## src/rtl/pipeline_fetch_unit.sv

```systemverilog
// ---------------------------------------------------------------------------
// pipeline_fetch_unit
//
// Instruction-fetch front end for the 5-stage pipeline. It owns the fetch PC,
// issues reads to the instruction cache and buffers fetched {PC, instruction}
// pairs in a DEPTH-entry circular prefetch FIFO. The FIFO feeds the ID stage
// through a valid/ready handshake. A taken branch or jump from EX (REDIRECT)
// flushes the FIFO and restarts fetch at the redirect target.
//
// Parameters
//   XLEN      width of PC and addresses
//   DEPTH     prefetch FIFO entries (power of two, >= 2)
//   RESET_PC  word-aligned PC loaded on reset
//
// Ports
//   CLK                 in   clock; all state updates on the rising edge
//   RESET               in   synchronous, active-low reset
//   ICACHE_ADDRESS      out  fetch PC presented to the instruction cache
//   ICACHE_READ         out  fetch request
//   ICACHE_INSTRUCTION  in   instruction word from the cache
//   ICACHE_BUSYWAIT     in   high = cache not ready; the word is valid when
//                            READ=1 and BUSYWAIT=0
//   REDIRECT            in   taken branch/jump from EX
//   REDIRECT_PC         in   redirect target (bits [1:0] are ignored)
//   ID_VALID            out  ID_INSTRUCTION / ID_PC are valid
//   ID_READY            in   ID stage accepts this cycle
//   ID_INSTRUCTION      out  instruction at the FIFO head
//   ID_PC               out  PC of that instruction
//   FIFO_COUNT          out  number of occupied FIFO entries
//
// Build option
//   FETCH_BYPASS_EN  When defined, a word accepted from the cache while the
//                    FIFO is empty is forwarded to ID_* in the same cycle. If
//                    ID_READY is high it is consumed without entering the
//                    FIFO; otherwise it is pushed as usual. When undefined,
//                    ID_* always come from the FIFO head (1-cycle latency).
// ---------------------------------------------------------------------------
module pipeline_fetch_unit #(
   parameter int              XLEN     = 32,
   parameter int              DEPTH    = 4,
   parameter logic [XLEN-1:0] RESET_PC = {XLEN{1'b0}}
) (
   input  logic                       CLK,
   input  logic                       RESET,
   output logic [XLEN-1:0]            ICACHE_ADDRESS,
   output logic                       ICACHE_READ,
   input  logic [31:0]                ICACHE_INSTRUCTION,
   input  logic                       ICACHE_BUSYWAIT,
   input  logic                       REDIRECT,
   input  logic [XLEN-1:0]            REDIRECT_PC,
   output logic                       ID_VALID,
   input  logic                       ID_READY,
   output logic [31:0]                ID_INSTRUCTION,
   output logic [XLEN-1:0]            ID_PC,
   output logic [$clog2(DEPTH+1)-1:0] FIFO_COUNT
);

   localparam int PW = $clog2(DEPTH);
   localparam int CW = $clog2(DEPTH+1);
   localparam logic [CW-1:0] DEPTH_C = CW'(DEPTH);
   localparam logic [XLEN-1:0] PC_STEP = XLEN'(3'd4);

   // ------------------------------------------------------------------
   // State
   // ------------------------------------------------------------------
   logic                run_q,      run_d;
   logic [XLEN-1:0]     fetch_pc_q, fetch_pc_d;
   logic [PW-1:0]       wr_ptr_q,   wr_ptr_d;
   logic [PW-1:0]       rd_ptr_q,   rd_ptr_d;
   logic [CW-1:0]       count_q,    count_d;
   logic [XLEN-1:0]     mem_pc_q    [DEPTH];
   logic [XLEN-1:0]     mem_pc_d    [DEPTH];
   logic [31:0]         mem_instr_q [DEPTH];
   logic [31:0]         mem_instr_d [DEPTH];
   // Last word presented on ID_*, so the outputs hold once the FIFO drains.
   logic [XLEN-1:0]     last_pc_q,    last_pc_d;
   logic [31:0]         last_instr_q, last_instr_d;

   // ------------------------------------------------------------------
   // Handshake terms
   // ------------------------------------------------------------------
   logic icache_read_s;
   logic accept_s;
   logic head_valid_s;
   logic fifo_valid_s;
   logic fifo_pop_s;
   logic bypass_s;
   logic bypass_take_s;
   logic push_s;
   logic unused_redirect_lsb_s;

   // The target is forced word aligned, so its two low bits are never used.
   assign unused_redirect_lsb_s = ^REDIRECT_PC[1:0];

   // Request, accept, pop and push qualifiers for this cycle.
   always_comb begin
      icache_read_s = run_q && (count_q < DEPTH_C);
      // A word returned while REDIRECT is high belongs to the wrong path.
      accept_s      = icache_read_s && !ICACHE_BUSYWAIT && !REDIRECT;
      head_valid_s  = (count_q != {CW{1'b0}});
      fifo_valid_s  = head_valid_s && !REDIRECT;
      fifo_pop_s    = fifo_valid_s && ID_READY;
`ifdef FETCH_BYPASS_EN
      bypass_s      = accept_s && !head_valid_s;
`else
      bypass_s      = 1'b0;
`endif
      bypass_take_s = bypass_s && ID_READY;
      // A bypassed word consumed by ID never occupies a FIFO slot.
      push_s        = accept_s && !bypass_take_s;
   end

   // Next-state computation for PC, FIFO storage, pointers and count.
   always_comb begin
      run_d        = 1'b1;
      fetch_pc_d   = fetch_pc_q;
      wr_ptr_d     = wr_ptr_q;
      rd_ptr_d     = rd_ptr_q;
      count_d      = count_q;
      mem_pc_d     = mem_pc_q;
      mem_instr_d  = mem_instr_q;
      last_pc_d    = last_pc_q;
      last_instr_d = last_instr_q;

      if (REDIRECT) begin
         // Flush everything and restart at the aligned target.
         fetch_pc_d = {REDIRECT_PC[XLEN-1:2], 2'b00};
         wr_ptr_d   = {PW{1'b0}};
         rd_ptr_d   = {PW{1'b0}};
         count_d    = {CW{1'b0}};
      end else begin
         if (push_s) begin
            mem_pc_d[wr_ptr_q]    = fetch_pc_q;
            mem_instr_d[wr_ptr_q] = ICACHE_INSTRUCTION;
            wr_ptr_d              = wr_ptr_q + PW'(1'b1);
         end else begin
            wr_ptr_d = wr_ptr_q;
         end

         if (fifo_pop_s) begin
            rd_ptr_d = rd_ptr_q + PW'(1'b1);
         end else begin
            rd_ptr_d = rd_ptr_q;
         end

         if (accept_s) begin
            fetch_pc_d = fetch_pc_q + PC_STEP;
         end else begin
            fetch_pc_d = fetch_pc_q;
         end

         case ({push_s, fifo_pop_s})
            2'b10:   count_d = count_q + CW'(1'b1);
            2'b01:   count_d = count_q - CW'(1'b1);
            default: count_d = count_q;
         endcase
      end

      if (bypass_s) begin
         last_pc_d    = fetch_pc_q;
         last_instr_d = ICACHE_INSTRUCTION;
      end else if (head_valid_s) begin
         last_pc_d    = mem_pc_q[rd_ptr_q];
         last_instr_d = mem_instr_q[rd_ptr_q];
      end else begin
         last_pc_d    = last_pc_q;
         last_instr_d = last_instr_q;
      end
   end

   // State registers with synchronous active-low reset; reset beats REDIRECT.
   always_ff @(posedge CLK) begin
      if (!RESET) begin
         run_q        <= 1'b0;
         fetch_pc_q   <= RESET_PC;
         wr_ptr_q     <= {PW{1'b0}};
         rd_ptr_q     <= {PW{1'b0}};
         count_q      <= {CW{1'b0}};
         last_pc_q    <= {XLEN{1'b0}};
         last_instr_q <= 32'h0000_0000;
         for (int i = 0; i < DEPTH; i++) begin
            mem_pc_q[i]    <= {XLEN{1'b0}};
            mem_instr_q[i] <= 32'h0000_0000;
         end
      end else begin
         run_q        <= run_d;
         fetch_pc_q   <= fetch_pc_d;
         wr_ptr_q     <= wr_ptr_d;
         rd_ptr_q     <= rd_ptr_d;
         count_q      <= count_d;
         last_pc_q    <= last_pc_d;
         last_instr_q <= last_instr_d;
         for (int i = 0; i < DEPTH; i++) begin
            mem_pc_q[i]    <= mem_pc_d[i];
            mem_instr_q[i] <= mem_instr_d[i];
         end
      end
   end

   // ------------------------------------------------------------------
   // Outputs
   // ------------------------------------------------------------------
   assign ICACHE_ADDRESS = fetch_pc_q;
   assign ICACHE_READ    = icache_read_s;
   assign FIFO_COUNT     = count_q;
   assign ID_VALID       = fifo_valid_s || bypass_s;

   // ID data: forwarded word, FIFO head, or the last word shown when empty.
   always_comb begin
      if (bypass_s) begin
         ID_PC          = fetch_pc_q;
         ID_INSTRUCTION = ICACHE_INSTRUCTION;
      end else if (head_valid_s) begin
         ID_PC          = mem_pc_q[rd_ptr_q];
         ID_INSTRUCTION = mem_instr_q[rd_ptr_q];
      end else begin
         ID_PC          = last_pc_q;
         ID_INSTRUCTION = last_instr_q;
      end
   end

endmodule

```

## config.mk

```make
export PLATFORM = ihp-sg13g2
export DESIGN_NAME = pipeline_fetch_unit
export DESIGN_NICKNAME = d
export VERILOG_FILES = /design/src/rtl/pipeline_fetch_unit.sv
export SDC_FILE = /design/constraint.sdc
export NUM_CORES = 1
export LEC_CHECK = 0
export BUFFER_PORTS_ARGS = -buffer_cell sg13g2_buf_1
export CORE_MARGIN = 24
export CORE_UTILIZATION = 35
export DETAILED_ROUTE_END_ITERATION = 12
export HOLD_SLACK_MARGIN = 0.06
export SYNTH_ARGS = -nofsm -noshare
export SYNTH_HDL_FRONTEND = slang
export SYNTH_SLANG_ARGS = --single-unit
```

## constraint.sdc

```tcl
create_clock -name CLK -period 2.1 [get_ports CLK]
set_clock_uncertainty 0.15 [all_clocks]
set_input_delay 0.42 -clock CLK [delete_from_list [all_inputs] [get_ports CLK]]
set_output_delay 0.42 -clock CLK [all_outputs]
set_load 0.05 [all_outputs]
```

=== Word level (Yosys, flattened, before mapping) ===
Index checks and enable logic that the tools add are counted.

* Flip-flop bits (word level): 360
* Logic and storage cells: 60
* Output and inout bits: 101

* Magnitude comparators: 4
* Mux-type cells: 16
* Add/subtract/negate cells: 5
* Bitwise gates (word level): 4
* Reductions and logical operators: 13
* Eq/ne operators: 2

{| class="wikitable"
|+ Operators with widths
! kind !! number
|-
| 2-to-1 mux 32 bit || 9
|-
| bitwise mux 128 bit || 2
|-
| binary-select mux 32 bit (select 2 bit) || 2
|-
| demux 32 bit (select 2 bit) || 1
|-
| adder 32 x 3 -> 32 bit (second input constant) || 1
|-
| >= comparator 3 bit (second input constant) || 2
|-
| logical AND 1 bit || 6
|-
| inverter 2 -> 3 bit || 2
|-
| case mux 3 bit (2 select lines) || 1
|-
| adder 2 x 1 -> 2 bit (second input constant) || 2
|-
| nonzero test 2 bit || 2
|-
| adder 3 x 1 -> 3 bit (second input constant) || 1
|-
| less-than comparator 3 x 1 -> 1 bit (second input constant) || 1
|-
| less-than comparator 3 bit (second input constant) || 1
|-
| nonzero test 3 bit || 1
|-
| subtractor 3 x 1 -> 3 bit (second input constant) || 1
|-
| == test 2 x 1 -> 1 bit (second input constant) || 1
|-
| == test 2 bit (second input constant) || 1
|-
| zero test 1 bit || 2
|-
| inverter 1 bit || 2
|-
| AND reduction 2 bit || 1
|-
| OR reduction 2 bit || 1
|-
| 2-to-1 mux 1 bit || 1
|}

=== Depth between registers and ports, before layout ===
Gate-level depths: netlist of the first run.

* Depth after elaboration: 6
* Depth in mapped cells: 10
* Gate-level depth less buffers: 6

=== Least setup slack after synthesis of the first run ===
Ideal clock, no wire load.

* Path kind: register to output
* Start: register count_q[1], in the netlist FIFO_COUNT[1]
* End: output port ID_INSTRUCTION[0]
* Path buffers: 4
* Arrival: 1,192 ps
* Setup slack: 338 ps
* Data required time: 1,530 ps
* Stages on the path, launching flop included: 7
* Cells stage by stage: dfrbpq_1 > buf_2 > nor3_1 > buf_1 > buf_2 > buf_2 > mux2_1

* Cells in the longest elaborated chain, start to end: 2

{| class="wikitable"
|+ RTL lines
! item !! RTL line !! source
|-
| from (decl) || 70 || <nowiki>logic [CW-1:0] count_q, count_d;</nowiki>
|-
| from (signal assigned) || 178 || <nowiki>count_q <= {CW{1'b0}};</nowiki>
|-
| from (signal assigned) || 190 || <nowiki>count_q <= count_d;</nowiki>
|-
| nonzero test 3 bit || 100 || <nowiki>head_valid_s = (count_q != {CW{1'b0}});</nowiki>
|-
| 2-to-1 mux 32 bit || - ||
|-
| to (decl) || 53 || <nowiki>output logic [31:0] ID_INSTRUCTION,</nowiki>
|}

Every way passes these cells.

=== Worst setup path after layout of the first run ===
* Start: register rd_ptr_q[0]
* End: output port ID_INSTRUCTION[28]

* Cells in the longest elaborated chain, start to end: 5

{| class="wikitable"
|+ RTL lines
! item !! RTL line !! source
|-
| from (decl) || 69 || <nowiki>logic [PW-1:0] rd_ptr_q, rd_ptr_d;</nowiki>
|-
| from (signal assigned) || 177 || <nowiki>rd_ptr_q <= {PW{1'b0}};</nowiki>
|-
| from (signal assigned) || 189 || <nowiki>rd_ptr_q <= rd_ptr_d;</nowiki>
|-
| inverter 2 -> 3 bit (implied by the code) || 215 || <nowiki>ID_INSTRUCTION = mem_instr_q[rd_ptr_q];</nowiki>
|-
| binary-select mux 32 bit (select 2 bit) || 215 ||
|-
| 2-to-1 mux 32 bit (implied by the code) (2 in series) || 215 ||
|-
| 2-to-1 mux 32 bit || - ||
|}

Every way passes these cells. The select of a mux whose other input is x is not followed.

==> flow_summary.ini, run 1 <==
[detailed_routing]
drt-metal2-wl_um = 30500
wirelength_um = 65100
drtIter0Drc = 395
vias_per_cell = 5.63
via_count = 12100
dr.pass1.iters = 5
antenna_left = 0
avgRoutedWirePerCell_um = 30.3
metal4_length_um = 755
drc = 0
routed-wl-metal3_um = 33800

[setup_path]
critPathMaxStageDelay_ps = 300
cp.arrival_ps = 1410
critical_path_buf_inv_count = 3
reg2reg_slack_ps = 300
crit_path_end_kind = output pin
cp_cell_sequence = buf_4 > buf_4 > mux4_1 > mux2_1 > buf_1
worst_path_max_delay_cell = mux4_1
start_kind = register
worstPathRequired_ps = 1530
worst_path_most_repeated_cell = buf_4
critPathKind = register to output pin
crit_family = buffers and inverters
path_max_fanout = 8

[global_routing]
grt.overflow.total = 0
grt_pass1_vias = 13200
grt.total_usage_pct = 6.83
grt_max_degree = 9
grt_pass1_wl_um = 98000
antenna_found_initial = 0

[synth]
synthTopCellsByCount = dfrbpq_1, and2_1, mux2_1, a21oi_1, nand2_1
synth_comb_area_leader = multiplexers
netlist_area_sq_mm = 0.0323
yosysTopAreaCell = dfrbpq_1
synth_top_area_share_pct = 53.2
synth-xor-area-share_pct = 1.08
syn_avg_cell_area_sq_um = 21.0
synth_warnings = 1
synth_cells = 1534
yosysMostFrequentCell = dfrbpq_1
synth_ff_type = dfrbpq_1
synth_compound_area_share_pct = 5.85
synth_seq_cells = 350
ys_top_cells_by_area = dfrbpq_1, mux2_1, mux4_1
synthDistinctLibCells = 38
muxShareOfSynthArea_pct = 19.3
synth-simple-area-share_pct = 13.5
seq_area_frac_synth_pct = 53.2

[sta]
maxSlewViolCount = 0
drv_fanout = 0
tightestPinTransition_ps = 307
fmax_mhz = 506
final.period_utilization_pct = 94.1
slew_headroom_pct = 87.7
setup_tns_ps = 0
setup_viol = 0
min_period_ps = 1980
final_hold_viol_count = 0

[final_layout]
multi_input_area_sq_mm = 0.0128
fill_cells = 5293
num_antenna_cells = 0
regArea_sq_mm = 0.0171
synthToLayoutAreaGrowth_pct = 21.8
drive_gt1_share_pct = 8.94
final_nets = 2213

[clock_tree]
clk_pin_slew_worst_paths_ps = 30
cts_tree = done
cts_buffers = 53
cts.sinks = 350
cts_setup_buffers = 0
clk_latency_ps = 280
htree_num_levels = 3
cts_max_path_buffers = 3
cts_root_buf = buf_16

[power]
p_total_w = 0.0158
leakage_nw = 3460
vdd_drop_max_mv = 7.65
powerDensity_mw_per_mm2 = 403

[die]
num_rows = 79
n_tap_cell = 0
coreArea_sq_mm = 0.0906
dieHeight_um = 352
die_area_sq_mm = 0.124
die_w_um = 352
start_util_pct = 35.6
ioPinCount = 170

[run]
drv_cap = 0

[placed_design]
port_buffers = 165
gp_congestion = 0.531
post-dp-hpwl_um = 51100

[status]
status = finished clean

[worst_hold_path]
min_path_type = register to register
==> cell families (layout without fill, tap and decap cells) <==
kind of cell,Yosys count,in the layout
simple gates,484,484
flops,350,350
mux,275,275
compound gates,208,208
buf+inv,191,454
xor+xnor,24,24
other cells,2,352
==> state kept, by name, indices dropped and copies added, names as in the netlist, 2 cells and up <==
register and flops:
mem_instr_q 128, FIFO_COUNT 3, wr_ptr_q 2, ICACHE_ADDRESS 30
rd_ptr_q 2, last_pc_q 32, last_instr_q 32, mem_pc_q 120
==> area by class of cell <==
cell class                 instances  share of cell area (%)
clock buffer                      57                    6.58
timing repair buffer             381                    10.4
inverter                          15                   0.222
clock inverter                     1                  0.0185
tie                              352                    6.50
multi-input combinational        991                    32.6
sequential                       350                    43.6
==> worst min-delay path, stage by stage, from the launching register on <==
cell      delay [ps]
dfrbpq_1         170
nand2_1           30
a21oi_1           50
==> report_power, final <==
part | internal [W] | switching, W | total, W
clock network | 0.00395 | 0.00201 | 0.00596
logic | 0.000245 | 0.000442 | 0.000687
registers | 0.00913 | 0.0000560 | 0.00919
total | 0.0133 | 0.00251 | 0.0158
==> layout by cell type (no fill, tap or decap), types with 22 or more instances in the layout <==
master    count
tiehi       350
dfrbpq_1    349
buf_1       262
and2_1      223
mux2_1      210
a21oi_1     120
nand2_1     118
o21ai_1      88
buf_8        68
mux4_1       62
buf_16       57
nand3_1      48
buf_2        29
buf_4        22
==> timing repair <==
item	CTS	global route
hold buffers	0	0
gates resized for setup	5	16
endpoints found under the setup margin	44	41
cloned	0	0
pin swaps	0	1
==> per-stage QoR <==
stage               instances  util, %  area [sq um]  hold WS [ps]  setup slack [ps]
global route             2147     43.4         39300           126             -2.27
detailed placement       2089     40.4         36600           141               148
CTS                      2147     43.3         39200           108             -26.2
finish                   2147     43.4         39300           147               123
floorplan                1884        -         34800           127               338
global placement         2089     40.4         36600           136               232
==> metal layers <==
metal,global-route usage [%],part of all wire (%)
Metal3,12.9,52
Metal2,14.5,47
Metal5,0,0
Metal4,0.0445,1.2
==> final timing paths <==
check                                   start            endpoint  depth (start not counted)
worst max-delay path              rd_ptr_q[0]  ID_INSTRUCTION[28]                          5
worst min-delay path             mem_pc_q[50]        mem_pc_q[50]                          2
worst max register to register  FIFO_COUNT[2]        mem_pc_q[54]                          7
worst min register to register   mem_pc_q[50]        mem_pc_q[50]                          2
(Power assumes the default switching activity.)
==> run 2, diff against run 1 <==
--- a/config.mk
+++ b/config.mk
@@ -10,6 +10,8 @@
 export CORE_UTILIZATION = 35
 export DETAILED_ROUTE_END_ITERATION = 12
 export HOLD_SLACK_MARGIN = 0.06
+export PLACE_DENSITY = 0.56
+export SLEW_MARGIN = 0
 export SYNTH_ARGS = -nofsm -noshare
 export SYNTH_HDL_FRONTEND = slang
 export SYNTH_SLANG_ARGS = --single-unit
==> constraint.sdc (replaced) <==
create_clock -name CLK -period 2.4 [get_ports CLK]
set_clock_uncertainty 0.15 [all_clocks]
set_input_delay 0.48 -clock CLK [delete_from_list [all_inputs] [get_ports CLK]]
set_output_delay 0.48 -clock CLK [all_outputs]
set_load 0.05 [all_outputs]
==> flow_summary.ini, run 2 (same netlist as run 1, synthesis figures left out) <==
[final_layout]
final_nets = 2204
synthToLayoutAreaGrowth_pct = 21.2
fill_cells = 5283
regMostFlops = mem_instr_q
final_common_cell = tiehi
regArea_sq_mm = 0.0171
layout_common_cells = tiehi, dfrbpq_1, buf_1, and2_1, mux2_1
drive_gt1_share_pct = 7.90
largest_reg_flops = 128
multi_input_area_sq_mm = 0.0128
num_antenna_cells = 0
reg_top3 = mem_instr_q (128), mem_pc_q (120)

[setup_path]
worst_path_max_delay_cell = buf_1
path_max_fanout = 8
cp_cell_sequence = buf_1 > mux4_1 > mux2_1 > buf_8
critical_path_buf_inv_count = 2
crit_family = buffers and inverters
critPathMaxStageDelay_ps = 400
crit_path_end_kind = output pin
cp.arrival_ps = 1590
worstPathRequired_ps = 1770
critPathKind = register to output pin
start_kind = register

[power]
leakage_nw = 3470
powerDensity_mw_per_mm2 = 356
vdd_drop_max_mv = 7.41

[clock_tree]
cts_buffers = 53
cts_max_path_buffers = 3
cts.sinks = 350
clk_latency_ps = 280
cts_root_buf = buf_16
cts_tree = done
htree_num_levels = 3
clk_pin_slew_worst_paths_ps = 30

[worst_hold_path]
min_path_type = register to register

[die]
ioPinCount = 170
n_tap_cell = 0
dieHeight_um = 352
start_util_pct = 35.6
die_w_um = 352
coreArea_sq_mm = 0.0906
num_rows = 79
die_area_sq_mm = 0.124

[sta]
hold_ws_ps = 147
setup_viol = 0
slew_headroom_pct = 82.6
tightestPinTransition_ps = 437
fmax_mhz = 450
grt_setup_unrepaired = no
final.period_utilization_pct = 92.6
maxSlewViolCount = 0
drv_fanout = 0
final_hold_viol_count = 0
min_period_ps = 2220
setup_tns_ps = 0

[detailed_routing]
dr.pass1.iters = 5
metal4_length_um = 1010
drt-metal2-wl_um = 30000
routed-wl-metal3_um = 35100
via_count = 12000
drtIter0Drc = 400
avgRoutedWirePerCell_um = 30.9
drc = 0
wirelength_um = 66100
vias_per_cell = 5.61
antenna_left = 0

[global_routing]
grt.total_usage_pct = 6.96
grt_max_degree = 9
grt_pass1_vias = 13400
antenna_found_initial = 0
grt.overflow.total = 0
grt_pass1_wl_um = 98900

[placed_design]
post-dp-hpwl_um = 50500
port_buffers = 165
gp_congestion = 0.520

[status]
status = finished clean

[run]
drv_cap = 0
run 2: layout make-up:
cell class / instances / share of cell area [%]
clock buffer: 57 / 6.62
clock inverter: 1 / 0.0186
inverter: 15 / 0.223
multi-input combinational: 991 / 32.8
sequential: 350 / 43.9
tie: 352 / 6.54
timing repair buffer: 372 / 9.93
run 2: worst reg2reg max path, delay by kind of cell (launching register included):
| family | cells | stage delay (ps) |
|---|---|---|
| buf+inv | 3 | 720 |
| simple gates | 3 | 630 |
| flops | 1 | 220 |
| compound gates | 1 | 80 |
run 2: path summary, 6_finish.rpt:
kind | startpoint | endpoint | slack, ps | depth (start not counted)
worst min register to register | mem_pc_q[42] | mem_pc_q[42] | 150 | 2
worst max-delay path | rd_ptr_q[1] | ID_PC[13] | 180 | 4
worst min-delay path | mem_pc_q[42] | mem_pc_q[42] | 150 | 2
worst max register to register | FIFO_COUNT[2] | mem_pc_q[58] | 460 | 7
run 2: report_power, final:
part | switching (W) | internal (W) | total, W
Sequential | 0.0000521 | 0.00799 | 0.00804
Clock | 0.00181 | 0.00345 | 0.00527
Combinational | 0.000382 | 0.000206 | 0.000588
Total | 0.00225 | 0.0116 | 0.0139
run 2: metal layers:
metal | up-vias | track usage (%)
Metal5 | - | 0
Metal4 | 2 | 0.0617
Metal3 | 112 | 13.4
Metal2 | 5399 | 14.4
Metal1 | 6484 | -
run 2: repair_timing:
| action | CTS | global route |
|---|---|---|
| gates resized for setup | 1 | 6 |
| endpoints found under the setup margin | 1 | 21 |
| hold endpoints to repair | 0 | 0 |
| setup buffers | 0 | 0 |
| hold buffers | 0 | 0 |
run 2: stage by stage:
| stage | area, sq um | utilization [%] | setup WS (ps) | power (W) | std cells |
|---|---|---|---|---|---|
| after floorplan | 34800 | - | 578 | 0.00854 | 1884 |
| after global placement | 36500 | 40.3 | 337 | 0.00869 | 2080 |
| after detailed placement | 36500 | 40.3 | 280 | 0.00869 | 2080 |
| after CTS | 39100 | 43.1 | 14.3 | 0.0140 | 2138 |
| after global routing | 39100 | 43.1 | 35.9 | 0.0142 | 2138 |
| final | 39100 | 43.1 | 179 | 0.0139 | 2138 |
==> run 3, diff against run 2 <==
--- a/config.mk
+++ b/config.mk
@@ -7,10 +7,10 @@
 export LEC_CHECK = 0
 export BUFFER_PORTS_ARGS = -buffer_cell sg13g2_buf_1
 export CORE_MARGIN = 24
-export CORE_UTILIZATION = 35
+export CORE_UTILIZATION = 64
 export DETAILED_ROUTE_END_ITERATION = 12
 export HOLD_SLACK_MARGIN = 0.06
-export PLACE_DENSITY = 0.56
+export PLACE_DENSITY = 0.91
 export SLEW_MARGIN = 0
 export SYNTH_ARGS = -nofsm -noshare
 export SYNTH_HDL_FRONTEND = slang
==> flow_summary.ini, run 3 (same netlist as run 1, synthesis figures left out) <==
[detailed_routing]
avgRoutedWirePerCell_um = 31.0
dr.pass1.iters = 5
drtIter0Drc = 1026
wirelength_um = 66300
via_count = 13300
drt-metal2-wl_um = 36000
antenna_left = 0
routed-wl-metal3_um = 27000
drc = 0
vias_per_cell = 6.21
metal4_length_um = 3340

[final_layout]
fill_cells = 1793
synthToLayoutAreaGrowth_pct = 18.0
reg_top3 = mem_instr_q (128), mem_pc_q (120)
layout_common_cells = dfrbpq_1, tiehi, buf_1, and2_1, mux2_1
drive_gt1_share_pct = 5.62
regArea_sq_mm = 0.0171
utilization_pct = 77.4
regMostFlops = mem_instr_q
largest_reg_flops = 128
multi_input_area_sq_mm = 0.0128
num_antenna_cells = 0
final_nets = 2203

[clock_tree]
clk_pin_slew_worst_paths_ps = 30
postCtsHoldBufs = 0
cts_max_path_buffers = 3
cts_setup_buffers = 0
cts_buffers = 53
cts_root_buf = buf_8
cts_tree = done
cts.sinks = 350
htree_num_levels = 3
clk_latency_ps = 330
ctsResizeCount = 2

[placed_design]
gp_congestion = 0.508
port_buffers = 165
post-dp-hpwl_um = 49300

[sta]
grt_setup_unrepaired = no
final_hold_viol_count = 0
fmax_mhz = 437
setup_tns_ps = 0
min_period_ps = 2290
slew_headroom_pct = 84.7
tightestPinTransition_ps = 384
maxSlewViolCount = 0
drv_fanout = 0
setup_viol = 0
final.period_utilization_pct = 95.4

[setup_path]
critPathMaxStageDelay_ps = 310
cp.arrival_ps = 1660
path_max_fanout = 7
worst_path_max_delay_cell = dfrbpq_1
critPathKind = register to output pin
crit_path_end_kind = output pin
critical_path_buf_inv_count = 3
worst_path_most_repeated_cell = buf_2
crit_family = buffers and inverters
worstPathRequired_ps = 1770
start_kind = register
cp_cell_sequence = buf_2 > buf_2 > mux4_1 > mux2_1 > buf_1

[global_routing]
grt_pass1_wl_um = 101000
antenna_found_initial = 0
grt.overflow.total = 0
grt.total_usage_pct = 11.6
grt_pass1_vias = 13600
grt_max_degree = 9

[die]
num_rows = 58
coreArea_sq_mm = 0.0491
dieHeight_um = 273
ioPinCount = 170
n_tap_cell = 0
start_util_pct = 65.6
die_w_um = 273
die_area_sq_mm = 0.0743

[power]
leakage_nw = 977
powerDensity_mw_per_mm2 = 355
vdd_drop_max_mv = 5.99

[run]
drv_cap = 0

[status]
status = finished clean

[worst_hold_path]
min_path_type = register to register
## run 3: cell count changes in the layout (fill, tap and decap cells not counted), sizes merged
| cell | change |
|---|---|
| buf | -1 |
## run 3: cell type report
cell class	count	share of cell area [%]
multi-input combinational	991	33.7
clock inverter	1	0.0191
inverter	15	0.229
clock buffer	57	6.28
timing repair buffer	371	8.01
tie	352	6.71
sequential	350	45.1
## run 3: worst min-delay path: stages (launching register included)
cell	delay [ps]
dfrbpq_1	180
nand2_1	40
a21oi_1	50
## run 3: path summary, 6_finish.rpt
check | from | end | slack [ps] | cells past startpoint
setup reg to reg | FIFO_COUNT[2] | mem_instr_q[54] | 450 | 7
hold reg to reg | mem_pc_q[60] | mem_pc_q[60] | 150 | 2
setup / recovery | rd_ptr_q[0] | ID_INSTRUCTION[23] | 110 | 5
hold / removal | mem_pc_q[60] | mem_pc_q[60] | 150 | 2
## run 3: per-stage QoR
stage                     std cells  hold slack (ps)  power (W)  setup WS (ps)  area (sq um)
after floorplan                1884              127    0.00854            578         34800
after global routing           2137              167     0.0138           6.49         38000
final                          2137              151     0.0135            111         38000
after global placement         2079              135    0.00864            363         35600
after CTS                      2137              149     0.0135           10.2         38000
after detailed placement       2079              142    0.00865            283         35600
## run 3: power breakdown
part | switching (W) | total, W | internal (W)
Combinational | 0.000388 | 0.000581 | 0.000193
Sequential | 0.0000524 | 0.00804 | 0.00799
Clock | 0.00170 | 0.00487 | 0.00317
Total | 0.00214 | 0.0135 | 0.0113
## run 3: metal layers
layer | track usage, % | vias to the layer above | share of wire (%)
Metal3 | 16.5 | 505 | 41
Metal2 | 31.3 | 6260 | 54
Metal4 | 0.396 | 2 | 5.0
Metal5 | 0 | - | 0.017
Metal1 | - | 6495 | -
